File: src/rtl/cam_controller.sv
// Small content-addressable memory: ENTRIES compare cells plus a valid bit per entry,
// sequenced through a single valid/ready request port with registered responses.

module cam_cell #(
  parameter int WIDTH = 8
) (
  input  logic             clk,
  input  logic             we_i,
  input  logic [WIDTH-1:0] wdata_i,
  input  logic             cmp_en_i,
  input  logic [WIDTH-1:0] key_i,
  output logic             match_o
);

  logic [WIDTH-1:0] data_d;
  logic [WIDTH-1:0] data_q;

  always_comb begin
    data_d = data_q;
    if (we_i) begin
      data_d = wdata_i;
    end
  end

  // Storage cells carry no reset; only the controller's valid bits are cleared.
  always_ff @(posedge clk) begin
    data_q <= data_d;
  end

  assign match_o = cmp_en_i && (data_q == key_i);

endmodule

module cam_controller #(
  parameter int WIDTH   = 8,
  parameter int ENTRIES = 8,
  parameter int AW      = $clog2(ENTRIES)
) (
  input  logic             clk,
  input  logic             reset,
  input  logic             req_valid_i,
  output logic             req_ready_o,
  input  logic [1:0]       req_op_i,
  input  logic [AW-1:0]    req_addr_i,
  input  logic [WIDTH-1:0] req_data_i,
  output logic             rsp_valid_o,
  output logic [1:0]       rsp_op_o,
  output logic             rsp_hit_o,
  output logic [AW-1:0]    rsp_index_o,
  output logic             rsp_multi_o,
  output logic             rsp_err_o
);

  typedef enum logic [1:0] {
    OP_WRITE  = 2'b00,
    OP_SEARCH = 2'b01,
    OP_INVAL  = 2'b10,
    OP_CLEAR  = 2'b11
  } op_e;

  typedef enum logic [1:0] {
    S_IDLE,
    S_SEARCH,
    S_CLEAR
  } state_e;

  // One extra bit so the bound compare also works when ENTRIES is a power of two.
  localparam logic [AW:0] ENTRIES_W = (AW+1)'(ENTRIES);
  localparam logic [AW-1:0] LAST_IDX = AW'(ENTRIES - 1);

  state_e               state_d, state_q;
  logic [ENTRIES-1:0]   valid_d, valid_q;
  logic [WIDTH-1:0]     key_d, key_q;
  logic [AW-1:0]        clr_idx_d, clr_idx_q;

  logic                 rsp_valid_d, rsp_valid_q;
  logic [1:0]           rsp_op_d, rsp_op_q;
  logic                 rsp_hit_d, rsp_hit_q;
  logic [AW-1:0]        rsp_index_d, rsp_index_q;
  logic                 rsp_multi_d, rsp_multi_q;
  logic                 rsp_err_d, rsp_err_q;

  logic [ENTRIES-1:0]   cell_we;
  logic [WIDTH-1:0]     cell_wdata;
  logic                 cmp_en;
  logic [ENTRIES-1:0]   cell_match;
  logic [ENTRIES-1:0]   match_vec;

  logic                 accept;
  logic                 addr_oob;
  op_e                  req_op;

  logic                 hit_c;
  logic [AW-1:0]        idx_c;
  logic                 multi_c;

  assign req_ready_o = (state_q == S_IDLE) && !reset;
  assign accept      = req_valid_i && req_ready_o;
  assign req_op      = op_e'(req_op_i);
  assign addr_oob    = ({1'b0, req_addr_i} >= ENTRIES_W);
  assign cmp_en      = (state_q == S_SEARCH);

  for (genvar g = 0; g < ENTRIES; g++) begin : g_cell
    cam_cell #(
      .WIDTH (WIDTH)
    ) u_cell (
      .clk      (clk),
      .we_i     (cell_we[g]),
      .wdata_i  (cell_wdata),
      .cmp_en_i (cmp_en),
      .key_i    (key_q),
      .match_o  (cell_match[g])
    );
  end

  assign match_vec = cell_match & valid_q;

  // Lowest-index priority encode; a second hit flags multi.
  always_comb begin
    hit_c   = 1'b0;
    idx_c   = '0;
    multi_c = 1'b0;
    for (int unsigned i = 0; i < ENTRIES; i++) begin
      if (match_vec[i]) begin
        if (hit_c) begin
          multi_c = 1'b1;
        end else begin
          hit_c = 1'b1;
          idx_c = AW'(i);
        end
      end
    end
  end

  always_comb begin
    state_d     = state_q;
    valid_d     = valid_q;
    key_d       = key_q;
    clr_idx_d   = clr_idx_q;
    cell_we     = '0;
    cell_wdata  = req_data_i;
    rsp_valid_d = 1'b0;
    rsp_op_d    = '0;
    rsp_hit_d   = 1'b0;
    rsp_index_d = '0;
    rsp_multi_d = 1'b0;
    rsp_err_d   = 1'b0;

    case (state_q)
      S_IDLE: begin
        if (accept) begin
          case (req_op)
            OP_WRITE, OP_INVAL: begin
              rsp_valid_d = 1'b1;
              rsp_op_d    = req_op_i;
              rsp_err_d   = addr_oob;
              if (!addr_oob) begin
                for (int unsigned i = 0; i < ENTRIES; i++) begin
                  if (req_addr_i == AW'(i)) begin
                    cell_we[i] = (req_op == OP_WRITE);
                    valid_d[i] = (req_op == OP_WRITE);
                  end
                end
              end
            end
            OP_SEARCH: begin
              key_d   = req_data_i;
              state_d = S_SEARCH;
            end
            OP_CLEAR: begin
              clr_idx_d = '0;
              state_d   = S_CLEAR;
            end
            default: ;
          endcase
        end
      end

      S_SEARCH: begin
        rsp_valid_d = 1'b1;
        rsp_op_d    = OP_SEARCH;
        rsp_hit_d   = hit_c;
        rsp_index_d = idx_c;
        rsp_multi_d = multi_c;
        state_d     = S_IDLE;
      end

      S_CLEAR: begin
        cell_wdata = '0;
        for (int unsigned i = 0; i < ENTRIES; i++) begin
          if (clr_idx_q == AW'(i)) begin
            cell_we[i] = 1'b1;
            valid_d[i] = 1'b0;
          end
        end
        if (clr_idx_q == LAST_IDX) begin
          rsp_valid_d = 1'b1;
          rsp_op_d    = OP_CLEAR;
          state_d     = S_IDLE;
        end else begin
          clr_idx_d = clr_idx_q + 1'b1;
        end
      end

      default: state_d = S_IDLE;
    endcase
  end

  always_ff @(posedge clk) begin
    if (reset) begin
      state_q     <= S_IDLE;
      valid_q     <= '0;
      key_q       <= '0;
      clr_idx_q   <= '0;
      rsp_valid_q <= 1'b0;
      rsp_op_q    <= '0;
      rsp_hit_q   <= 1'b0;
      rsp_index_q <= '0;
      rsp_multi_q <= 1'b0;
      rsp_err_q   <= 1'b0;
    end else begin
      state_q     <= state_d;
      valid_q     <= valid_d;
      key_q       <= key_d;
      clr_idx_q   <= clr_idx_d;
      rsp_valid_q <= rsp_valid_d;
      rsp_op_q    <= rsp_op_d;
      rsp_hit_q   <= rsp_hit_d;
      rsp_index_q <= rsp_index_d;
      rsp_multi_q <= rsp_multi_d;
      rsp_err_q   <= rsp_err_d;
    end
  end

  assign rsp_valid_o = rsp_valid_q;
  assign rsp_op_o    = rsp_op_q;
  assign rsp_hit_o   = rsp_hit_q;
  assign rsp_index_o = rsp_index_q;
  assign rsp_multi_o = rsp_multi_q;
  assign rsp_err_o   = rsp_err_q;

endmodule

File: config.mk
export PLATFORM = asap7
export DESIGN_NAME = cam_controller
export DESIGN_NICKNAME = d
export VERILOG_FILES = /design/src/rtl/cam_controller.sv
export SDC_FILE = /design/constraint.sdc
export NUM_CORES = 1
export LEC_CHECK = 0
export ABC_CLOCK_PERIOD_IN_PS = 540
export BUFFER_PORTS_ARGS = -buffer_cell BUFx2_ASAP7_75t_R
export CORE_ASPECT_RATIO = 1.1
export CORE_MARGIN = 2
export CORE_UTILIZATION = 40
export CORNER = WC
export CTS_BUF_LIST = BUFx8_ASAP7_75t_R
export DETAILED_ROUTE_END_ITERATION = 10
export GPL_TIMING_DRIVEN = 0
export SLEW_MARGIN = 10
export SYNTH_ARGS = -nofsm -noshare
export SYNTH_HDL_FRONTEND = slang
export SYNTH_SLANG_ARGS = --single-unit
export TNS_END_PERCENT = 5
File: constraint.sdc
# times in ps, capacitances in fF
create_clock -name clk -period 540 [get_ports clk]
set_input_delay 27 -clock clk [delete_from_list [all_inputs] [get_ports clk]]
set_output_delay 27 -clock clk [all_outputs]
set_load 1 [all_outputs]
==> metrics list, run 1 <==
* Net count of the finished layout: 615
- Of all cell types, the one taking the most synthesized area is DFFHQNx1.
- The cell sitting at the root of the clock tree is a BUFx8.
- The flow ran to the end, and the final reports show no timing, DRC or antenna violations.
- In the synthesized netlist the async set-or-reset flop fraction comes to 0%.
- Area contributors post-synth: DFFHQNx1 (37%), AO21x1 (7.2%), XNOR2x2 (6.9%), XOR2x2 (5.1%), NOR2x1 (4.7%)
* Final min period: 522 ps
* Final period utilization: 96.6%
- Setup violations remaining at the end of the flow were counted as 0.
* Worst slew slack as a fraction of its limit: 60.1%
* Placement row count: 51
* Critical Setup Path Class: reg2reg
* Unrepaired setup endpoints after global routing: false
* Delay of the slowest critical-path stage: 87 ps
- The die is 18.1 um tall.
* Cell count after synthesis: 563
* Total global routing track utilization: 6.19%
- Average wire per standard cell: 2.17 um
- Avg Synthesized Cell Area: 0.129 um2
- For the pin with the worst max-slew slack, the measured transition is 128 ps.
* Clk buf depth: 2
- Counting every net in the synthesized netlist gives 579.
* Clock H-tree levels: 3
- Power density normalized to cell area: 5220 nW/um2
* Post-Route Utilization: 45.2%
* Iter 0 DRT Violations: 132
- On the final layout, the worst hold slack is 11.6 ps.
* Worst vdd rail ir drop: 1460 uV
* Cell breakdown of the critical path: BUFx2 -> INVx2 -> NAND2x1 -> OR4x1 -> INVx1 -> AO21x1 -> BUFx2 -> BUFx3 -> NOR2x1 -> AO21x1
* Crit end category: flop
* Gr ovfl total: 0
- In the synthesized netlist the dominant register cell turns out to be DFFHQNx1.
* Number of buffers and inverters on the critical path: 5
* Cell leakage power: 1030 nW
- For this run, design rule violations remaining after detail routing come to 0.
* Hold violation total from the final report: 0
* Post-DP HPWL: 1120 um
* Gpl congestion: 0.563
* Clock slew at the register clock pins of the worst setup and hold paths: 28 ps
- Max-cap violations in this run came to 0.
- Post-synthesis register bit count: 93
- Required time of the worst setup path: 614 ps
- Share of cells above drive strength 1: 36.8%
- Cell with the largest stage delay on the worst path: DFFHQNx1
* Post-synthesis instance area: 72.4 um2
- Entering global routing, the biggest net connects 16 pins.
- Count of synthesis-stage warnings from yosys: 1
- The via count of the first global-routing pass is 4326.
* Effective utilization at floorplan: 41.3%
- Synthesis-to-finish area growth: 9.58%
- Seq/Total Area, Yosys: 37.4%
* Vias per std cell: 6.73
* TritonCTS Buffers: 9
- Worst skew pair latency: 80 ps
- The share of synthesized area in the top cell type comes to 37.4%.
- For the final database, setup skew stands at 5.74 ps.
- Summed over all layers, the routed wires come to 1530 um.
* Worst Hold Class: in2reg
* Cell family with the largest share of critical-path delay: buffers and inverters
- Total iterations of the first detailed-routing run: 3
* Post-route setup TNS: 0 ps
- The worst path meets setup with 18.4 ps of slack.
* Crit path max fanout: 10
- For this design the top-level I/O count stands at 26.
- Total via count after detailed routing: 4747
* Worst Setup Start Kind: flop
- Ranked by instance count, the synthesized netlist is headed by DFFHQNx1 (93), INVx1 (67), AO21x1 (60).
- The count of buffers added on input and output ports is 22.
- Achievable clock frequency: 1920 MHz
- Number of sinks handled by clock tree synthesis: 93
- OpenSTA, run right after detailed placement, puts the worst setup slack at 10.7 ps.
- The first global-routing pass estimated 2330 um of wire.
* Number of pins with negative max-slew slack in the final report: 0
- Fill cells: 862
* Clock tree from TritonCTS: built
- Worst path arrival time: 596 ps
- The die covers 305 um2.
* Remaining antenna violation count after routing: 0
- 0 antenna diodes ended up in the layout.
* Library cells used by synthesis: 37
- Horizontal extent of the die: 16.8 um
- Among all cell types in the netlist, the one instantiated most often is DFFHQNx1.
- Placeable Area: 175 um2
==> registers in the layout, summed over array words and instances, names as in the netlist <==
| signal | cells |
|---|---|
| g_cell.u_cell.data_q | 64 |
| key_q | 8 |
| valid_q | 8 |
| clr_idx_q | 3 |
| rsp_index_o | 3 |
| rsp_op_o | 2 |
| state_q | 2 |
| rsp_hit_o | 1 |
| rsp_multi_o | 1 |
| rsp_valid_o | 1 |
==> routing by layer <==
layer	part of all wire, %	wire length, um	vias up	global-route usage, %
M4	5.7	87	26	1.38
M7	0	0	-	0
M1	-	-	1920	-
M2	42	648	2625	14.1
M3	49	756	176	12.6
M5	2.5	38	0	1.92
M6	0	0	0	0
==> stage by stage <==
step                      cells  power [W]  area, um2
after floorplan             563   0.000301       72.4
after global placement      687   0.000312       77.0
after detailed placement    687   0.000313       77.0
after CTS                   705   0.000416       79.3
after global routing        705   0.000427       79.4
final                       705   0.000414       79.4
==> worst reg2reg max path, delay by kind of cell, from the launching register on <==
| family | cells | stage delay [ps] |
|---|---|---|
| AOI/OAI and AO/OA | 2 | 72 |
| buffers and inverters | 5 | 231 |
| DFF | 1 | 87 |
| and+or+nand+nor | 3 | 127 |
==> area by class of cell <==
class / instances / area [um2] / area share [%]
multi-input combinational: 347 / 37.8 / 47.6
sequential: 93 / 27.1 / 34.2
clock inverter: 6 / 0.496 / 0.625
buffer: 54 / 4.55 / 5.73
clock buffer: 9 / 1.57 / 1.98
inverter: 68 / 2.99 / 3.77
tap: 102 / 2.97 / 3.75
tie: 1 / 0.0437 / 0.0551
timing repair buffer: 25 / 1.82 / 2.30
==> placed cells by master, fill, tap and decap left out, types with 3 or more instances in the layout <==
master	count
XNOR2x2	31
AO21x1	60
OA211x2	23
DFFHQNx1	93
OR3x1	18
NOR2x1	38
AND4x1	3
AOI21x1	3
AND2x2	25
INVx1	68
AND3x1	26
AND5x1	4
OAI21x1	6
BUFx3	9
OR2x2	6
BUFx2	65
NAND2x1	24
BUFx6f	4
OAI22x1	8
OR4x1	10
BUFx8	9
OA21x2	10
XOR2x2	23
AO32x1	10
==> worst paths after layout <==
path         cells past startpoint  slack (ps)                       start                          to
max                             10          18                  state_q[1]  g_cell[7].u_cell.data_q[1]
min                              3          12               req_data_i[2]  g_cell[2].u_cell.data_q[2]
max reg2reg                     10          18                  state_q[1]  g_cell[7].u_cell.data_q[1]
min reg2reg                      1          79  g_cell[0].u_cell.data_q[5]  g_cell[0].u_cell.data_q[5]
==> kinds of logic after synthesis <==
logic type / Yosys count / synth area share (%)
other: 1 / 0.0604
XOR/XNOR: 56 / 12.4
buffers and inverters: 122 / 10.4
AO/OA/AOI/OAI: 129 / 19.1
adder cells (fa/ha/maj): 2 / 0.362
AND/OR/NAND/NOR: 160 / 20.2
flip-flops: 93 / 37.4
==> repair_timing <==
item                                   in CTS  in global routing
setup buffers                               0                  0
hold buffers                                3                  0
setup endpoints to repair                   0                  1
gates resized for setup                     0                  2
endpoints found under the hold margin       3                  0
==> power by group <==
group | leakage, nW | internal, W | switching, W
registers | 267 | 0.000195 | 0.0000154
clock network | 37.5 | 0.0000486 | 0.0000579
logic | 723 | 0.0000595 | 0.0000361
Note: power is estimated with default switching activity, not from simulation.
==> run 2: changes to the inputs <==
Settings changed: BUFFER_PORTS_ARGS -buffer_cell BUFx2_ASAP7_75t_R to -buffer_cell BUFx4_ASAP7_75t_R.
==> metrics list, run 2 (synthesis gave the netlist of run 1 again) <==
- Number of pins with negative max-slew slack in the final report: 0 (unchanged)
- Worst slew slack as a fraction of its limit: 59.4% (was 60.1%)
- Net count of the finished layout: 615 (unchanged)
- First-pass GRT wire length: 2340 um (was 2330 um)
* Post-Route Utilization: 45.7% (was 45.2%)
- The detailed placer's ending HPWL was 1130 um (was 1120 um).
* Worst-case clock skew: 5.01 ps (was 5.74 ps)
- Die Span Y: 18.1 um (unchanged)
- Maximum Capacitance Violations: 0 (unchanged)
* Start point of the critical path: state_q[1] (unchanged)
- Placement row count: 51 (unchanged)
- Largest registers ranked by flip-flop count: g_cell.u_cell.data_q: 64 flops, key_q: 8 flops, valid_q: 8 flops (unchanged).
* Power density normalized to cell area: 5270 nW/um2 (was 5220 nW/um2)
- Share of cells above drive strength 1: 37.1% (was 36.8%)
* Clk buf depth: 2 (unchanged)
- The top-level port count was 26 (unchanged).
- Cell breakdown of the critical path: BUFx2 -> INVx2 -> NAND2x1 -> OR4x2 -> AO32x1 -> NOR2x1 -> AO21x1 -> AND2x2 (was BUFx2 -> INVx2 -> NAND2x1 -> OR4x1 -> INVx1 -> AO21x1 -> BUFx2 -> BUFx3 -> NOR2x1 -> AO21x1)
- The element type at the critical path end is a flop (unchanged).
- Final setup violating endpoints: 0 (unchanged)
* Critical Setup Path Class: reg2reg (unchanged)
* Fill cells: 891 (was 862)
* Total via count after detailed routing: 4699 (was 4747)
- Maximum number of pins on one net before global-route repair: 16 (unchanged)
* Largest register FFs: 64 (unchanged)
- The later-pin clock latency in the skew report came to 79 ps (was 80 ps).
* DRC violations left: 0 (unchanged)
- Average wire per standard cell: 2.16 um (was 2.17 um)
* Post-placement cell area: 77.6 um2 (was 77.0 um2)
- Smallest setup slack after layout: 10.4 ps (was 18.4 ps)
* Startpoint of the lowest-slack hold path: reset (was req_data_i[2])
* Unrepaired setup endpoints after global routing: true (was false)
- The clock-pin slew of the registers on the worst-case setup and hold paths was 26 ps (was 28 ps).
* Delay of the slowest critical-path stage: 98 ps (was 87 ps)
- Die Outline Area: 305 um2 (unchanged)
- The area growth from synthesis to layout is 10.8% (was 9.58%).
* Non-filler cells, final: 706 (was 705)
* Total global routing track utilization: 6.18% (was 6.19%)
- Worst Setup Start Kind: flop (unchanged)
- The register bank with the most flops is g_cell.u_cell.data_q (unchanged).
- The minimum clock period after layout came to 530 ps (was 522 ps).
- Cell count after placement: 687 (unchanged)
- Achievable clock frequency: 1890 MHz (was 1920 MHz)
* Count of input and output buffers: 22 (unchanged)
- The total leakage power is 1060 nW (was 1030 nW).
- Required time of the worst setup path: 603 ps (was 614 ps)
- Hold violation total from the final report: 0 (unchanged)
- Horizontal extent of the die: 16.8 um (unchanged)
- The final instance area was 80.3 um2 (was 79.4 um2).
- Iter 0 DRT Violations: 73 (was 132)
* Root cell of the clock tree: BUFx8 (unchanged)
- Run status: completed (unchanged).
- The worst voltage drop across the vdd grid was 1320 uV (was 1460 uV).
- Final period utilization: 98.1% (was 96.6%)
- The setup slack at placement came to 11.5 ps (was 10.7 ps).
- Diode count: 0 (unchanged)
- The number of clock sinks was 93 (unchanged).
* Worst path arrival time: 593 ps (was 596 ps)
* Slew at the pin closest to its max-slew limit: 130 ps (was 128 ps)
- Most common library cell in the layout ignoring fill and taps: DFFHQNx1 (unchanged)
- Clock H-tree levels: 3 (unchanged)
- The residual overflow from global routing is 0 (unchanged).
- The final weighted congestion in routability-driven placement is 0.557 (was 0.563).
- The total length of routed wires is 1530 um (about the same).
- The via count of the first global-routing pass was 4396 (was 4326).
- The worst hold path class is in2reg (unchanged).
* Total iterations of the first detailed-routing run: 2 (was 3)
- The largest fanout on the critical path came to 10 (unchanged).
- Worst slack on hold paths: 22.6 ps (was 11.6 ps)
* Worst flop-to-flop path startpoint: state_q[1] (unchanged)
* Placeable Area: 175 um2 (unchanged)
- TritonCTS Buffers: 9 (unchanged)
* Clock tree from TritonCTS: built (unchanged)
* Vias per std cell: 6.66 (was 6.73)
- Most frequent cells in the layout: DFFHQNx1 (93), INVx1 (67), AO21x1 (60), BUFx2 (43), NOR2x1 (39) (was DFFHQNx1 (93), INVx1 (68), BUFx2 (65), AO21x1 (60), NOR2x1 (38))
* Remaining antenna violation count after routing: 0 (unchanged)
- Effective utilization at floorplan: 41.3% (unchanged)
* Cell with the largest stage delay on the worst path: OR4x2 (was DFFHQNx1)
## run 2: cell count changes in the layout (fill, tap and decap cells not counted), sizes merged
cell / before / now
BUF: 88 / 90
INV: 74 / 73
## run 2: layer usage
metal / up-vias / global-route usage [%] / routed length, um / share of wire, %
M1: 1921 / - / - / -
M2: 2598 / 13.4 / 633 / 41
M3: 157 / 13.0 / 775 / 51
M4: 23 / 1.83 / 84 / 5.5
M5: 0 / 1.54 / 33 / 2.2
M6: 0 / 0 / 0 / 0
M7: - / 0 / 0 / 0
## run 2: per-stage QoR
step / TNS (ps) / power, W
2_1_floorplan: 0 / 0.000301
3_3_place_gp: 0 / 0.000312
3_5_place_dp: 0 / 0.000314
4_1_cts: 0 / 0.000425
5_1_grt: -11.0 / 0.000436
6_report: 0 / 0.000423
## run 2: critical path: cells and delay by family (launching register included)
kind | cells | cell delay [ps]
compound gates | 2 | 108
buf+inv | 2 | 94
flops | 1 | 93
simple gates | 4 | 217
## run 2: power breakdown
group          leakage, nW  switching [W]  internal [W]
registers              267      0.0000155      0.000196
clock network         42.7      0.0000567     0.0000574
logic                  749      0.0000363     0.0000604
total                 1060       0.000109      0.000313
## run 2: cell type report
cell class | count | area, um2 | area share, %
inverters | 68 | 2.99 | 3.72
clock inverters | 5 | 0.408 | 0.509
clock buffers | 11 | 1.92 | 2.40
well taps | 102 | 2.97 | 3.71
multi-input cells | 347 | 37.8 | 47.1
repair buffers | 25 | 2.46 | 3.07
tie cells | 1 | 0.0437 | 0.0545
plain buffers | 54 | 4.55 | 5.67
flip-flops and latches | 93 | 27.1 | 33.8
## run 2: path summary, 6_finish.rpt
check                               endpoint  slack (ps)  cells after the start
setup / recovery                  valid_q[1]          10                      8
hold / removal                  clr_idx_q[1]          23                      4
setup reg to reg                  valid_q[1]          10                      8
hold reg to reg   g_cell[0].u_cell.data_q[2]          79                      1
## run 2: repair_timing
item / CTS / global route
setup buffers: 0 / 0
endpoints found under the setup margin: 0 / 5
gates resized for setup: 0 / 2
endpoints found under the hold margin: 3 / 0
hold buffers: 3 / 0
==> run 3: changes to the inputs <==
Settings changed: ABC_CLOCK_PERIOD_IN_PS 540 to 460.
Clock period 540 ps to 460 ps, I/O delays scaled along.
==> metrics list, run 3 (synthesis gave the netlist of run 1 again) <==
- Horizontal extent of the die: 16.8 um (unchanged)
- Most frequent cells in the layout: DFFHQNx1 (93), INVx1 (65), AO21x1 (59), BUFx2 (39), NOR2x1 (38) (was DFFHQNx1 (93), INVx1 (67), AO21x1 (60), BUFx2 (43), NOR2x1 (39))
- The signal arrival time at the worst endpoint was 526 ps (was 593 ps).
- Unrepaired setup endpoints after global routing: true (unchanged)
- The routed length on M3 came to 788 um (was 775 um).
* First-pass GRT wire length: 2360 um (was 2340 um)
- The top-level port count is 26 (unchanged).
- Average wire per standard cell: 2.16 um (about the same)
- Switch share: 25.5% (was 25.7%)
* Post-DP HPWL: 1120 um (was 1130 um)
- Maximum Capacitance Violations: 0 (unchanged)
- The via count of the first global-routing pass was 4396 (unchanged).
- Cell breakdown of the critical path: BUFx12 -> XOR2x2 -> OR4x1 -> OR5x1 -> INVx1 -> OA21x2 -> OA21x2 -> OA211x2 (was BUFx2 -> INVx2 -> NAND2x1 -> OR4x2 -> AO32x1 -> NOR2x1 -> AO21x1 -> AND2x2).
- The highest achievable clock rate was 2140 MHz (was 1890 MHz).
* Total global routing track utilization: 6.25% (was 6.18%)
- Worst vdd rail ir drop: 1730 uV (was 1320 uV)
- The number of diodes was 0 (unchanged).
- The largest net degree at the start of global routing was 15 (was 16).
- Number of pins with negative max-slew slack in the final report: 0 (unchanged)
* Delay of the slowest critical-path stage: 86 ps (was 98 ps)
- Total iterations of the first detailed-routing run: 4 (was 2)
* Net count of the finished layout: 631 (was 615)
- The starting density of the core was 41.3% (unchanged).
- Root cell of the clock tree: BUFx8 (unchanged)
- Worst slack on hold paths: 14.6 ps (was 22.6 ps)
- Clock H-tree levels: 3 (unchanged)
- The die footprint is 305 um2 (unchanged).
- Run status: complete, but fails checks (was completed)
- The number of placement rows is 51 (unchanged).
* Crit end category: flop (unchanged)
- The kind of launch point of the worst setup path was a flop (unchanged).
- Most common library cell in the layout ignoring fill and taps: DFFHQNx1 (unchanged)
* Cell with the largest stage delay on the worst path: OR5x1 (was OR4x2)
- The largest fanout on the critical path was 5 (was 10).
- The total of fill cells in the finished design came to 890 (was 891).
- The internal power summed over all cells is 0.000370 W (was 0.000313 W).
- Die Span Y: 18.1 um (unchanged)
- The via-per-instance ratio is 6.64 (was 6.66).
* Gr ovfl total: 0 (unchanged)
- Clock slew at the register clock pins of the worst setup and hold paths: 25 ps (was 26 ps)
* Clk buf depth: 2 (unchanged)
- The sum of negative setup slack is -15.3 ps (was 0 ps).
- Largest reg by FF count: g_cell.u_cell.data_q (unchanged)
* DRC violations left: 0 (unchanged)
- The cell family contributing the most delay on the critical path is simple AND/OR/NAND/NOR gates (unchanged).
- Total length of routed wires: 1560 um (was 1530 um)
* Power density normalized to cell area: 6000 nW/um2 (was 5270 nW/um2)
- The sequential group share of total power is 49.8% (was 49.9%).
- The worst clock skew is 4.79 ps (was 5.01 ps).
- Required time of the worst setup path: 518 ps (was 603 ps)
- The fraction of power consumed by the clock network is 26.1% (was 27.0%).
- Start point of the critical path: key_q[2] (was state_q[1])
* Violated checks: negative setup slack
* Final period utilization: 102% (was 98.1%)
* Hold violation total from the final report: 0 (unchanged)
- Multi-input combinational cell area: 38.4 um2 (was 37.8 um2)
- Largest registers ranked by flip-flop count: g_cell.u_cell.data_q: 64 flops, key_q: 8 flops, valid_q: 8 flops (unchanged)
- Final min period: 468 ps (was 530 ps)
- The setup slack at placement is -65.6 ps (was 11.5 ps).
- Placeable Area: 175 um2 (unchanged)
* Critical Setup Path Class: reg2reg (unchanged)
* Share of cells above drive strength 1: 40.5% (was 37.1%)
- Remaining antenna violation count after routing: 0 (unchanged)
- The CTS tree is built (unchanged).
- Slew at the pin closest to its max-slew limit: 127 ps (was 130 ps)
* Number of buffers and inverters on the critical path: 2 (unchanged)
- Largest register FFs: 64 (unchanged)
* Total via count after detailed routing: 4795 (was 4699)
- The count of buffers from port buffering is 22 (unchanged).
- WL M2: 635 um (was 633 um)
- The count of final setup violators is 2 (was 0).
- M4 Routed Length: 98 um (was 84 um)
- The combinational fraction of design power came to 24.1% (was 23.1%).
- The worst reg2reg path startpoint is key_q[2] (was state_q[1]).
- The area taken by flip-flops and latches came to 27.1 um2 (unchanged).
- The number of buffers created by CTS came to 9 (unchanged).
- Net switching power figure: 0.000127 W (was 0.000109 W)
- Synthesis-to-finish area growth: 14.8% (was 10.8%)
- The hold path startpoint is req_op_i[1] (was reset).
* Worst skew pair latency: 79 ps (about the same)
- The max-slew headroom at the worst pin came to 60.3% (was 59.4%).
* CP dominant cell by count: OA21x2
- Iter 0 DRT Violations: 92 (was 73)
* Number of sinks handled by clock tree synthesis: 93 (unchanged)
- The total leakage power came to 1140 nW (was 1060 nW).
- Worst Hold Class: in2reg (unchanged)
- Gpl congestion: 0.553 (was 0.557)
- The setup slack of the critical path after layout is -8.17 ps (was 10.4 ps).
[run 3: cell count changes in the layout (fill, tap and decap cells not counted), sizes merged]
cell  change
BUF      +16
[run 3: power groups by stage]
stage	clock (W)	combinational, W	sequential (W)
6_report	0.000130	0.000120	0.000248
5_1_grt	0.000138	0.000125	0.000250
4_1_cts	0.000132	0.000117	0.000248
3_5_place_dp	0	0.000114	0.000255
3_3_place_gp	0	0.000113	0.000254
2_1_floorplan	0	0.000100	0.000253
[run 3: final timing paths]
kind / end / slack (ps) / depth (start not counted)
setup / recovery: rsp_index_o[0] / -8 / 8
setup reg to reg: rsp_index_o[0] / -8 / 8
hold / removal: state_q[0] / 15 / 3
hold reg to reg: g_cell[0].u_cell.data_q[7] / 79 / 1
[run 3: what timing repair did]
action                     CTS  global route
gates resized for setup     34            19
hold endpoints to repair     3             0
setup endpoints to repair   66            67
pin swaps                   13            16
setup buffers               12             5
hold buffers                 3             0
[run 3: layer usage]
| metal | global-route usage [%] | share of wire [%] | up-vias |
|---|---|---|---|
| M2 | 13.7 | 41 | 2612 |
| M7 | 0 | 0 | - |
| M4 | 1.68 | 6.3 | 26 |
| M3 | 13.1 | 51 | 202 |
| M5 | 1.66 | 2.2 | 0 |
| M6 | 0 | 0 | 0 |
| M1 | - | - | 1955 |
[run 3: cell type report]
cell class / instances / area share [%]
buffer: 53 / 6.42
clock buffer: 11 / 2.31
tap: 102 / 3.58
multi-input combinational: 347 / 46.2
clock inverter: 5 / 0.386
inverter: 68 / 3.68
sequential: 93 / 32.6
timing repair buffer: 42 / 4.72
tie: 1 / 0.0526
[run 3: stage by stage]
stage	std cells	utilization, %	instance area (um2)	power, W
3_5_place_dp	687	44.2	77.6	0.000369
2_1_floorplan	563	-	72.4	0.000353
6_report	722	47.4	83.1	0.000499
3_3_place_gp	687	44.2	77.6	0.000367
5_1_grt	722	47.4	83.1	0.000513
4_1_cts	717	46.8	82.2	0.000498
[run 3: tightest hold or removal path: cells and delay by family]
kind / cells / cell delay (ps)
buffers and inverters: 2 / 52
and+or+nand+nor: 1 / 36
